==> config.mk <==
export PLATFORM = asap7
export DESIGN_NAME = prio_arbiter_rr
export DESIGN_NICKNAME = d
export VERILOG_FILES = /design/src/rtl/prio_arbiter_rr.sv
export SDC_FILE = /design/constraint.sdc
export NUM_CORES = 1
export LEC_CHECK = 0
export ABC_AREA = 1
export BUFFER_PORTS_ARGS = -buffer_cell BUFx2_ASAP7_75t_R
export CORE_AREA = 1 1 12.4 12.6
export CORNER = BC
export CTS_CLUSTER_DIAMETER = 50
export DETAILED_ROUTE_END_ITERATION = 8
export DIE_AREA = 0 0 13.4 13.6
export GPL_TIMING_DRIVEN = 0
export PLACE_DENSITY = 0.62
export SYNTH_ARGS = -nofsm -noshare
export SYNTH_HDL_FRONTEND = slang
export SYNTH_SLANG_ARGS = --single-unit
==> constraint.sdc <==
# times in ps, capacitances in fF
create_clock -name clk -period 690 [get_ports clk]
set_input_delay 34.5 -clock clk [delete_from_list [all_inputs] [get_ports clk]]
set_output_delay 34.5 -clock clk [all_outputs]
set_load 1 [all_outputs]
==> src/rtl/prio_arbiter_rr.sv <==
// Registered N-way arbiter with fixed-priority or round-robin selection.
// The grant is held until acked or withdrawn by its requester.
module prio_arbiter_rr #(
  parameter int N = 8,
  localparam int W = $clog2(N)
) (
  input  logic         clk,
  input  logic         rst_n,
  input  logic [N-1:0] req,
  input  logic         mode,
  input  logic         ack,
  output logic         gnt_valid,
  output logic [W-1:0] gnt_idx,
  output logic [N-1:0] gnt_onehot,
  output logic [W-1:0] ptr
);

  typedef enum logic {IDLE, GRANT} state_e;

  typedef struct packed {
    logic         found;
    logic [W-1:0] idx;
  } pick_t;

  localparam logic [W-1:0] LAST = W'(N - 1);
  localparam logic [N-1:0] ONE  = N'(1);

  state_e       state_q, state_d;
  logic         gnt_valid_q, gnt_valid_d;
  logic [W-1:0] gnt_idx_q, gnt_idx_d;
  logic [N-1:0] gnt_onehot_q, gnt_onehot_d;
  logic [W-1:0] ptr_q, ptr_d;

  // Later loop iterations override earlier ones, so the
  // scan order is arranged so the preferred source comes last.
  function automatic pick_t pick(
    input logic [N-1:0] r,
    input logic         m,
    input logic [W-1:0] p
  );
    pick_t        res;
    int           t;
    logic [W-1:0] j;
    res = '0;
    if (!m) begin
      for (int k = 0; k < N; k++) begin
        j = W'(k);
        if (r[j]) begin
          res.found = 1'b1;
          res.idx   = j;
        end
      end
    end else begin
      for (int k = N - 1; k >= 0; k--) begin
        t = int'(p) - k;
        if (t < 0) t = t + N;
        j = W'(t);
        if (r[j]) begin
          res.found = 1'b1;
          res.idx   = j;
        end
      end
    end
    return res;
  endfunction

  pick_t        win;
  logic [W-1:0] ptr_nxt;
  logic [N-1:0] req_m;

  always_comb begin
    state_d      = state_q;
    gnt_valid_d  = gnt_valid_q;
    gnt_idx_d    = gnt_idx_q;
    gnt_onehot_d = gnt_onehot_q;
    ptr_d        = ptr_q;
    ptr_nxt      = ptr_q;
    req_m        = req;
    win          = '0;
    unique case (state_q)
      IDLE: begin
        win = pick(req, mode, ptr_q);
        if (win.found) begin
          state_d      = GRANT;
          gnt_valid_d  = 1'b1;
          gnt_idx_d    = win.idx;
          gnt_onehot_d = ONE << win.idx;
        end
      end
      GRANT: begin
        if (ack) begin
          if (mode) begin
            ptr_nxt = (gnt_idx_q == '0) ? LAST
                                        : gnt_idx_q - 1'b1;
          end
          ptr_d = ptr_nxt;
          req_m = req & ~gnt_onehot_q;
          win   = pick(req_m, mode, ptr_nxt);
          if (win.found) begin
            gnt_idx_d    = win.idx;
            gnt_onehot_d = ONE << win.idx;
          end else begin
            state_d      = IDLE;
            gnt_valid_d  = 1'b0;
            gnt_idx_d    = '0;
            gnt_onehot_d = '0;
          end
        end else if (!req[gnt_idx_q]) begin
          state_d      = IDLE;
          gnt_valid_d  = 1'b0;
          gnt_idx_d    = '0;
          gnt_onehot_d = '0;
        end
      end
      default: state_d = IDLE;
    endcase
  end

  always_ff @(posedge clk or negedge rst_n) begin
    if (!rst_n) begin
      state_q      <= IDLE;
      gnt_valid_q  <= 1'b0;
      gnt_idx_q    <= '0;
      gnt_onehot_q <= '0;
      ptr_q        <= LAST;
    end else begin
      state_q      <= state_d;
      gnt_valid_q  <= gnt_valid_d;
      gnt_idx_q    <= gnt_idx_d;
      gnt_onehot_q <= gnt_onehot_d;
      ptr_q        <= ptr_d;
    end
  end

  assign gnt_valid  = gnt_valid_q;
  assign gnt_idx    = gnt_idx_q;
  assign gnt_onehot = gnt_onehot_q;
  assign ptr        = ptr_q;

endmodule

---- Word-level counts from Yosys, hierarchy flattened ----
Cells that the tools add are included.
storage, ports and cells
  bits in registers ....................... 16
cells by class
  add/subtract/negate cells ............... 31
  order comparisons ....................... 33
  equal/unequal tests ..................... 3
  shift operators ......................... 2
  muxes and demuxes ....................... 151
  bitwise logic cells ..................... 3
  reductions and logical operators ........ 4
operator list
  cell                 number
  $mux 3               64
  $mux 4               37
  $lt 3x4->1 const B   17
  $lt 4x1->1 const B   14
  $bmux 1 s3           17
  $add 3x1->3 const B  16
  $mux 8               4
  $sub 3x3->4 const B  8
  $mux 1               25
  $pmux 8 s2           1
  $shl 1x3->8 const A  2
  $sub 3x2->4 const B  4
  $and 8x8->8          1
  $not 8->8            1
  $sub 3x1->4 const B  2
  $lt 3x1->1 const B   2
  $ne 3x3->1 const B   2
  $pmux 3 s2           1
  $pmux 1 s2           2
  $reduce_and 2->1     2
  $logic_not 3->1      1
  $reduce_and 3->1     1
  $sub 3x1->3 const B  1
  $ne 2x2->1 const B   1
  $not 1->1            1

---- Longest topological paths before layout ----
Gate-level depths: netlist of run 1.
  depth after elaboration ................. 28
  gate-level depth with buffers ........... 21
  depth with buffers taken out ............ 20

---- Least setup slack after synthesis of run 1 ----
Ideal clock, no wire load.
  path kind ............................... register to register
  from .................................... register gnt_idx_q[0] (netlist: gnt_idx[0])
  to ...................................... register gnt_onehot_q[5] (netlist: gnt_onehot[5])
  library setup time ...................... 14.9 ps
  arrival ................................. 301.8 ps
  path slack .............................. 373.3 ps
  cell stages (with the launch flop) ...... 17
  clock period less this slack ............ 316.7 ps
  path through ............................ DFFASRHQNx1 BUFx12f XNOR2x1 AOI21x1 NAND2x2 XNOR2x2 OAI21x1 NAND2x2 NAND3x1 NAND2x1 OAI21x1 NAND2x1 AOI21x1 OAI21x1 NOR2x1 AOI21x1 NAND2x1
between the ends
  cells in the longest elaborated chain, start to end .. 28
  elaborated cells between the ends (all ways) .. 96
RTL lines
  item                                            RTL line  RTL
  from (decl)                                     30        logic [W-1:0] gnt_idx_q, gnt_idx_d;
  from (signal assigned)                          129       gnt_idx_q <= gnt_idx_d;
  $sub 3x1->3 or $logic_not 3->1 (tied branches)  94, 93
  $mux 3                                          93        ptr_nxt = (gnt_idx_q == '0) ? LAST
  $mux 3                                          92        if (mode) begin
  $mux 3                                          91        if (ack) begin
  $mux 3                                          80        unique case (state_q)
  $sub 3x3->4                                     55        t = int'(p) - k;
  $lt 4x1->1 or $add 3x1->3 (tied branches)       56        if (t < 0) t = t + N;
  $mux 3                                          56
  (+5 left out)                                   -
  $mux 4 (8 in series)                            58        if (r[j]) begin
  $mux 4                                          45        if (!m) begin
  $mux 4                                          91
  $mux 4                                          80
  $shl 1x3->8                                     101       gnt_onehot_d = ONE << win.idx;
  $mux 8                                          99        if (win.found) begin
  $mux 8                                          91
  $pmux 8 s2                                      80
  to (signal assigned)                            130       gnt_onehot_q <= gnt_onehot_d;
  to (decl)                                       31        logic [N-1:0] gnt_onehot_q, gnt_onehot_d;
Several ways; a longest one is shown, not always the timed one. The select of a mux whose other input is x is not followed.
A chain may end at the register's enable or synchronous reset.

---- Worst setup path in the final report of run 1 ----
  from .................................... register gnt_idx_q[0] (netlist: gnt_idx[0])
  to ...................................... register gnt_onehot_q[1] (netlist: gnt_onehot[1])
Same word-level chain as after synthesis.

==> results of run 1 <==
Yosys cell counts (2+ instances only):
cell,n,area (sq um)
NOR2x1,61,5.34
BUFx2,5,0.365
NAND3x1,6,0.962
AND2x2,32,2.80
XNOR2x2,2,0.321
NOR2x2,2,0.292
OR4x1,3,0.306
AO21x1,34,2.97
NAND2x2,11,1.60
INVx1,90,3.94
AND4x1,2,0.204
AND3x1,5,0.437
AOI22x1,2,0.292
OR3x1,2,0.175
XOR2x2,7,1.12
OAI21x1,44,5.13
AOI21x1,66,7.70
NAND2x1,67,5.86
BUFx3,2,0.175
BUFx6f,3,0.437
OA21x2,13,1.33
NOR3x1,2,0.321
INVx2,7,0.408
DFFASRHQNx1,16,6.07
metrics by stage:
stage,hold slack [ps],cell area (sq um)
2_1_floorplan,8.71,50.9
3_3_place_gp,39.9,55.3
3_5_place_dp,40.1,55.3
4_1_cts,2.61,55.8
5_1_grt,1.87,55.8
6_report,1.28,55.8
final cells by class:
cell class,instances,share of cell area (%)
Inverter,97,7.79
Tap cell,84,4.39
Tie cell,16,1.25
Sequential cell,16,10.9
Clock buffer,4,0.863
Buffer,13,2.64
Multi-Input combinational cell,368,68.8
Timing Repair Buffer,26,3.40
per-layer routing:
layer	up-vias	wire, microns
M7	-	0
M6	0	0
M5	0	13
M4	16	76
M3	179	549
M2	2182	425
M1	1643	-
worst reg2reg max path: stages (launching register included):
cell         delay, ps
DFFASRHQNx1         53
BUFx12f             21
XNOR2x1             20
AOI21x1             40
OAI21x1             19
NAND2x1             16
OAI21x1             14
NAND2x1             26
AOI21x1             18
NAND2x1             17
INVx1               10
OAI21x1             11
NAND2x1              8
AOI21x1             10
OAI21x1             14
NOR2x1              17
AOI21x1             10
NAND2x1             10
cells by family after synthesis:
family / after synthesis / share of synthesized area, %
AO/OA/AOI/OAI: 163 / 36.1
buffers and inverters: 110 / 11.6
AND/OR/NAND/NOR: 194 / 36.6
XOR/XNOR: 11 / 3.57
other: 1 / 0.0870
flip-flops: 16 / 12.1
registers in the layout, summed over array words and instances, names as in the netlist:
register,cells
state_q,1
ptr,3
gnt_onehot,8
gnt_idx,3
gnt_valid,1
worst max path at each step:
stage                                       from  depth (start not counted)                        end  slack [ps]
after floorplan           gnt_idx[0]$_DFFE_PN0P_                         16  gnt_onehot[5]$_DFFE_PN0P_         373
after detailed placement                    mode                         19  gnt_onehot[4]$_DFFE_PN0P_         344
final                     gnt_idx[0]$_DFFE_PN0P_                         17  gnt_onehot[1]$_DFFE_PN0P_         344
after CTS                 gnt_idx[0]$_DFFE_PN0P_                         17  gnt_onehot[1]$_DFFE_PN0P_         344
after global placement                      mode                         19  gnt_onehot[5]$_DFFE_PN0P_         345
after global routing      gnt_idx[0]$_DFFE_PN0P_                         17  gnt_onehot[1]$_DFFE_PN0P_         327
==> run metrics, run 1 <==
Max clock buf depth=2; largest net degree at the start of global routing=17; multi-input combinational cell area=between 30 and 40 sq um; highest clock rate=2.89 GHz; Vias/cell=~6.4; core box area=about 130 sq um; RR Startpoint=gnt_idx[0]$_DFFE_PN0P_; Tmin final=346 ps; Unique masters post-synth=35; commonest non-fill, non-tap cell in the layout=INVx1; GR Util All Layers=under 10%; M4 usage=about 1.3%; reg2reg setup slack=roughly 340 ps; Final Util=43.4%; Die H=about 14 microns; final WL=about 1.1 mm; Hold Fails Final Rpt=0; r2r endpoint=gnt_onehot[1]$_DFFE_PN0P_; Placer Congestion=between 0.5 and 0.6; WL per Instance=1.71 microns; Pre-Repair DR Iteration Count=3; Post-Syn Area per Cell=about 0.10 sq um; max_cap viols=0; crit path buf inv count=2; Setup violations, final=0; worst min path class=input pin to asynchronous set/reset pin; RSZ-0062 raised after global routing=false; die area=between 150 and 200 sq um; outcome=complete, no violations; M3 Use GR=15.9%; Fin Setup TNS=0 ps; commonest cells after routing, fill and taps aside=INVx1, NAND2x1, AOI21x1; first-pass GRT wire length=between 1.5 and 2 mm; Worst path most repeated cell=NAND2x1; post-route ant nets=0; # port buffers=26; crit path DAT=between 300 and 400 ps; Most used DFF post-synth=DFFASRHQNx1; Slew Limit Fails=0; critical path cell sequence=BUFx12f, XNOR2x1, AOI21x1, OAI21x1, NAND2x1, OAI21x1, NAND2x1, AOI21x1, NAND2x1, INVx1, OAI21x1, NAND2x1, AOI21x1, OAI21x1, NOR2x1, AOI21x1, NAND2x1; Post-Place Cells=620; DRC Markers=0; CP max stage cell=DFFASRHQNx1; clk slew on worst S/H paths=16 ps; Initial DRC Count=29; CP Capture Type=flip-flop; Rows=42; detailed placer's ending HPWL=918 microns; final setup slack of the worst path=about 340 ps; GRT overflow=0; sequential standard cell area=~6.1 sq um; GR peak layer=M2; CP Launch Type=flip-flop; final std cells w/o fill=between 600 and 700; # clock sinks=16; final net count=between 500 and 600; CTS root buffer=BUFx4; cts-stage hold buffer count=0; fillers=720; DR vias=between 4000 and 5000; initial core utilization=39.1%; CP delay by family, top=compound AO/OA/AOI/OAI gates; YS warnings=1; I/O pins=27; Setup WS pre-CTS=344 ps; Largest stage delay, worst path=53 ps; clock buffer count from CTS=3; Worst Path Max Fanout=10; WS Path Type=flip-flop to flip-flop; asr flop ratio synth=100%; Layout area overhead=10.9%; worst skew pair latency=between 30 and 40 ps; worst reg2reg path depth=17; Post-CTS Setup Bufs=0; cells after synthesis=a little under 500; number of global-route vias before repair=3730; CTS HTree Levels=1; fraction of layout cells with a size suffix above 1=22.0%; ratio of final minimum period to clock period=roughly half; # resized after CTS=0; Layout Skew=around 1.8 ps; #FFs+latches synth=16; post-synthesis sequential area ratio=about 12%; grt M2 use=17.1%; antenna diode count=0; TritonCTS clock tree=done; Max-slew headroom=about 73%; Synth Cell Area=between 50 and 60 sq um; worst slew pin tran=85.4 ps; chip width=13.4 microns; critical path required time=a little over 700 ps
Power of run 1 is left out: the tool's default activity adds up to more than one toggle a clock period on the data nets, which glitch-free logic cannot reach.
==> inputs of run 2 (changes only) <==
Settings changed: ABC_AREA 1 to 0, CORE_AREA 1 1 12.4 12.6 to 1 1 11.8 12, DIE_AREA 0 0 13.4 13.6 to 0 0 12.8 13.
Clock period 690 ps to 330 ps, I/O delays scaled along.
==> run 2 against run 1 <==
The run now ends with negative setup slack unresolved. Maximum frequency increased by 2.6%. Clock skew decreased by 0.19 ps. Synthesized area decreased by 9.2%. Hold slack improved by 5.6 ps. Utilization increased by 3.6 points. Register-to-register slack got worse by 350 ps. Die area decreased by 8.7%. Final cell count decreased by 11%. Sequential share of layout area increased by 0.26 points. Via count increased by 4.1%. Highest routed layer unchanged.
==> run metrics, run 2 <==
outcome=finished, violations left; failing checks=negative setup slack; Placer Congestion=0.560 (-2.0%); CTS root buffer=BUFx4; commonest non-fill, non-tap cell in the layout=NAND2x1; Placed Area=50.4 sq um (-8.9%); crit path DAT=361 ps (-11 ps); final setup slack of the worst path=-7.20 ps (-351 ps); Max clock buf depth=2 (unchanged); worst min path class=input pin to flip-flop; Setup WS pre-CTS=-27.1 ps (-372 ps); Synth area leader=DFFASRHQNx1; final net count=488 (-12%); post-synthesis sequential area ratio=13.3% (+1.2 points); Largest stage delay, worst path=43 ps (-11 ps); CP Launch Type=flip-flop; design area=54.5 sq um (-2.4%); worst slew pin tran=52.6 ps (-32.8 ps); number of global-route vias before repair=3782 (+1.4%); Layout area overhead=19.3%; Layout Skew=1.63 ps (-0.195 ps); detailed placer's ending HPWL=927 microns (+0.95%); #FFs+latches synth=16 (unchanged); final std cells w/o fill=554 (-11%); Hold Fails Final Rpt=0 (unchanged); Worst Path Max Fanout=6 (-4); post-route ant nets=0 (unchanged); multi-input combinational cell area=36.4 sq um (-5.1%); fillers=648 (-10%); largest net degree at the start of global routing=14 (-3); cell with the most instances after synthesis=NAND2x1; GR Util All Layers=8.55% (+1.3 points); worst skew pair latency=37 ps (about the same); Max-slew headroom=83.6% (+10 points); commonest cells after routing, fill and taps aside=NAND2x1, BUFx2, OA211x2; highest clock rate=2.97 GHz (+2.6%); Initial DRC Count=116 (+300%); WS Path Type=flip-flop to flip-flop; Die H=13 microns (-4.4%); first-pass GRT wire length=1.86 mm (+7.0%); YS warnings=1 (unchanged); fraction of layout cells with a size suffix above 1=44.3% (+22 points); antenna diode count=0 (unchanged); Post-Syn Area per Cell=0.115 sq um (+13%); Tmin final=337 ps (-8.73 ps); cells after synthesis=396 (-20%); WL per Instance=2.15 microns (+26%); asr flop ratio synth=100% (unchanged); Most used DFF post-synth=DFFASRHQNx1; TritonCTS clock tree=done; Unique masters post-synth=39 (+11%); Rows=40 (-4.8%); CP max stage cell=DFFASRHQNx1; Pre-Repair DR Iteration Count=4 (+1); initial core utilization=39.3% (+0.23 points); # port buffers=24 (-7.7%); I/O pins=27 (unchanged); clock buffer count from CTS=3 (unchanged); Synth Cell Area=45.7 sq um (-9.2%); Vias/cell=7.55 (+17%); # clock sinks=16 (unchanged); Post-Place Cells=515 (-17%); Slew Limit Fails=0 (unchanged); sequential standard cell area=6.07 sq um (unchanged); most frequent cells after synthesis=NAND2x1, OA211x2, INVx1, AO21x1, OR3x1; Final Util=46.9% (+3.6 points); GRT overflow=0 (unchanged); max reg flops=8 (unchanged); final WL=1.19 mm (+12%); critical path required time=354 ps (-362 ps); CTS HTree Levels=1 (unchanged); max_cap viols=0 (unchanged); DRC Markers=0 (unchanged); chip width=12.8 microns (-4.5%); Synth area leaders=DFFASRHQNx1, OA211x2, NAND2x1; Setup violations, final=7 (+7); ratio of final minimum period to clock period=102% (+52 points); RSZ-0062 raised after global routing=true; core box area=116 sq um (-9.8%); critical path cell sequence=BUFx6f, XNOR2x1, BUFx6f, AOI21x1, BUFx3, OA211x2, OR4x1, OAI21x1, BUFx3, AO31x2, NAND3x1, AOI221x1, OAI21x1, BUFx3, OR3x1, AOI22x1; die area=166 sq um (-8.7%); Worst path most repeated cell=BUFx3; clk slew on worst S/H paths=14 ps (-2 ps); CP Capture Type=flip-flop; DR vias=4184 (+4.1%); post-synth top area share=13.3% (-2.0 points)
-- run 2: cell count changes after synthesis, sizes merged, moves of 8 or more --
cell,delta
AOI21,-55
OR3,+24
NOR2,-47
AO211,+9
BUF,+9
XNOR2,+9
OA211,+37
AO221,+8
OR2,+9
INV,-63
OAI21,-32
NAND2,-29
AND2,-12
-- run 2: per-stage QoR --
stage          setup TNS (ps)  hold WS (ps)
2_1_floorplan               0         -9.29
3_3_place_gp             -189          23.6
3_5_place_dp             -183          23.8
4_1_cts                 -21.2          6.59
5_1_grt                  -123          6.82
6_report                -35.4          6.88
-- run 2: critical path: cells and delay by family, from the launching register on --
| family | cells | cell delay [ps] |
|---|---|---|
| and+or+nand+nor | 3 | 61 |
| buffers and inverters | 5 | 87 |
| xor gates and xnor gates | 1 | 18 |
| DFF | 1 | 43 |
| AOI/OAI and AO/OA | 7 | 111 |
-- run 2: logic make-up (layout without fill, tap and decap cells) --
group	Yosys count	count (layout)	share of synthesized area, %
DFF	16	16	13.3
AOI/OAI and AO/OA	156	156	42.5
xor gates and xnor gates	14	14	4.98
buffers and inverters	56	119	7.67
other	1	16	0.0958
and+or+nand+nor	153	153	31.5
-- run 2: final cells by class --
cell class | count | share of cell area [%]
multi-input cells | 323 | 66.9
flip-flops and latches | 16 | 11.1
repair buffers | 61 | 9.37
well taps | 80 | 4.28
plain buffers | 21 | 3.72
inverters | 34 | 2.76
tie cells | 16 | 1.29
clock buffers | 3 | 0.562
-- run 2: timing repair --
action                                 4_1_cts  5_1_grt
resized for setup                           13        2
endpoints found under the hold margin       16        0
setup endpoints to repair                   11       11
pin swaps                                   21       12
setup buffers                               25        8
hold buffers                                 4        0
-- run 2: path summary, 6_finish.rpt --
| kind | start | end | slack, ps | cells past startpoint |
|---|---|---|---|---|
| worst min-delay path | ack | ptr[0]$_DFFE_PN1P_ | 7 | 3 |
| worst max register to register | gnt_idx[0]$_DFFE_PN0P_ | gnt_onehot[1]$_DFFE_PN0P_ | -7 | 16 |
| worst min register to register | gnt_valid$_DFFE_PN0P_ | gnt_valid$_DFFE_PN0P_ | 47 | 2 |
| max in group asynchronous | rst_n | gnt_idx[2]$_DFFE_PN0P_ | 282 | 5 |
| worst max-delay path | gnt_idx[0]$_DFFE_PN0P_ | gnt_onehot[1]$_DFFE_PN0P_ | -7 | 16 |
| min in group asynchronous | rst_n | ptr[1]$_DFFE_PN1P_ | 10 | 4 |
-- run 2: routing by layer --
layer | wire [microns] | up-vias | GRT usage (%)
M7 | 0 | - | 0
M3 | 622 | 290 | 18.8
M1 | - | 1599 | -
M6 | 0 | 0 | 0
M4 | 120 | 25 | 1.03
M2 | 436 | 2270 | 20.2
M5 | 13 | 0 | 0.829
Power of run 2 is left out for the same reason.
==> inputs of run 3 (changes only) <==
Settings changed: CAP_MARGIN from default to 20.
Clock period 330 ps to 430 ps, I/O delays scaled along.
==> run 3 against run 2 <==
The run now ends clean. Via count decreased by 3.8%. Hold slack got worse by 6.7 ps. Design area decreased by 6.8%. Utilization decreased by 3.2 points. Final cell count decreased by 6.3%. Die area unchanged. Non-clock buffer count decreased by 35. Routed wire length decreased by 4.1%. First-iteration DRC count increased by 44%. Sequential share of layout area increased by 0.81 points.
==> run metrics, run 3 (synthesis results as in run 2) <==
crit path DAT=394 ps (+34 ps); critical path required time=455 ps (+102 ps); RSZ-0062 raised after global routing=false; DRC Markers=0 (unchanged); Initial DRC Count=167 (+44%); DR vias=4026 (-3.8%); Fin Setup TNS=0 ps (+35.4 ps); final WL=1.14 mm (-4.1%); worst slew pin tran=59.0 ps (+6.37 ps); GR peak layer=M2; commonest cells after routing, fill and taps aside=NAND2x1, BUFx2, OA211x2; RR Startpoint=gnt_idx[1]$_DFFE_PN0P_; Hold Fails Final Rpt=0 (unchanged); Layout Skew=1.72 ps (+0.0825 ps); highest clock rate=2.71 GHz (-8.6%); M3 Use GR=18.1% (-0.78 points); fillers=618 (-4.6%); CTS HTree Levels=1 (unchanged); reg2reg setup slack=61 ps (+68 ps); worst min path class=input pin to asynchronous set/reset pin; post-route ant nets=0 (unchanged); hold_ws=0.183 ps (-6.69 ps); GRT overflow=0 (unchanged); Slew Limit Fails=0 (unchanged); Layout area overhead=11.2%; final net count=453 (-7.2%); # port buffers=24 (unchanged); CP Launch Type=flip-flop; outcome=complete, no violations; GR Util All Layers=8.26% (-0.29 points); WS Path Type=flip-flop to flip-flop; # resized after CTS=0 (-13); Die H=13 microns (unchanged); Worst Path Max Fanout=10 (+4); Tmin final=369 ps (+31.8 ps); number of global-route vias before repair=3652 (-3.4%); clock buffer count from CTS=3 (unchanged); core box area=116 sq um (unchanged); largest net degree at the start of global routing=17 (+3); Placer Congestion=0.568 (+1.4%); I/O pins=27 (unchanged); Vias/cell=7.76 (+2.7%); Setup violations, final=0 (-7); commonest non-fill, non-tap cell in the layout=NAND2x1; max_cap viols=0 (unchanged); first-pass GRT wire length=1.81 mm (-2.6%); M4 usage=1.08% (+0.048 points); Max-slew headroom=81.6% (-2.0 points); CP Capture Type=flip-flop; die area=166 sq um (unchanged); WL per Instance=2.20 microns (+2.4%); initial core utilization=39.3% (unchanged); fraction of layout cells with a size suffix above 1=38.0% (-6.3 points); r2r endpoint=gnt_onehot[0]$_DFFE_PN0P_; worst reg2reg path depth=13 (-3); grt M2 use=19.7% (-0.48 points); chip width=12.8 microns (unchanged); detailed placer's ending HPWL=922 microns (-0.52%); worst skew pair latency=38 ps (about the same); antenna diode count=0 (unchanged); Rows=40 (unchanged); Max clock buf depth=2 (unchanged); TritonCTS clock tree=done; clk slew on worst S/H paths=15 ps (about the same); Pre-Repair DR Iteration Count=4 (unchanged); CTS root buffer=BUFx4; # clock sinks=16 (unchanged); max reg flops=8 (unchanged); ratio of final minimum period to clock period=85.8% (-16 points)
==> run 3: cell types whose count changed in the layout (fill, tap and decap cells not counted), sizes merged <==
cell and delta:
BUF -35
==> run 3: repair_timing <==
item / CTS / global route
hold buffers: 1 / 0
endpoints found under the hold margin: 16 / 0
setup buffers: 0 / 0
==> run 3: area by class of cell <==
cell class                      count  area (sq um)  area share, %
Buffer                             22          2.01           3.96
Timing Repair Buffer               25          1.82           3.59
Multi-Input combinational cell    323          36.0           71.0
Clock buffer                        3         0.306          0.603
Inverter                           34          1.49           2.93
Sequential cell                    16          6.07           11.9
Tie cell                           16         0.700           1.38
Tap cell                           80          2.33           4.60
==> run 3: critical path, cell delays in order (launching register included) <==
cell and delay (ps):
DFFASRHQNx1 56, XNOR2x1 25, BUFx6f 20, AOI21x1 29, BUFx6f 24, AO211x2 21, AOI211x1 26, OR2x2 28
AO21x1 19, NAND3x1 14, AOI221x1 21, OAI21x1 26, AND4x1 26, OA22x2 16
==> run 3: routing by layer <==
| layer | vias up | routed length, microns |
|---|---|---|
| M3 | 251 | 593 |
| M6 | 0 | 0 |
| M7 | - | 0 |
| M2 | 2223 | 439 |
| M1 | 1527 | - |
| M4 | 25 | 100 |
| M5 | 0 | 11 |
==> run 3: worst max-delay path by stage <==
stage                                start  slack (ps)                   endpoint  cells past startpoint
floorplan           gnt_idx[0]$_DFFE_PN0P_          95  gnt_onehot[0]$_DFFE_PN0P_                     14
global placement    gnt_idx[1]$_DFFE_PN0P_          68  gnt_onehot[0]$_DFFE_PN0P_                     13
detailed placement  gnt_idx[1]$_DFFE_PN0P_          68  gnt_onehot[0]$_DFFE_PN0P_                     13
CTS                 gnt_idx[1]$_DFFE_PN0P_          64  gnt_onehot[0]$_DFFE_PN0P_                     13
global route        gnt_idx[1]$_DFFE_PN0P_          48  gnt_onehot[0]$_DFFE_PN0P_                     13
finish              gnt_idx[1]$_DFFE_PN0P_          61  gnt_onehot[0]$_DFFE_PN0P_                     13
==> run 3: metrics by stage <==
stage | area (sq um) | util (%) | worst slack (ps) | instances
2_1_floorplan | 46.3 | - | 95.4 | 411
3_3_place_gp | 50.4 | 43.4 | 68.0 | 515
3_5_place_dp | 50.4 | 43.4 | 67.7 | 515
4_1_cts | 50.8 | 43.7 | 63.8 | 519
5_1_grt | 50.8 | 43.7 | 47.8 | 519
6_report | 50.8 | 43.7 | 61.0 | 519
Power of run 3 is left out for the same reason.
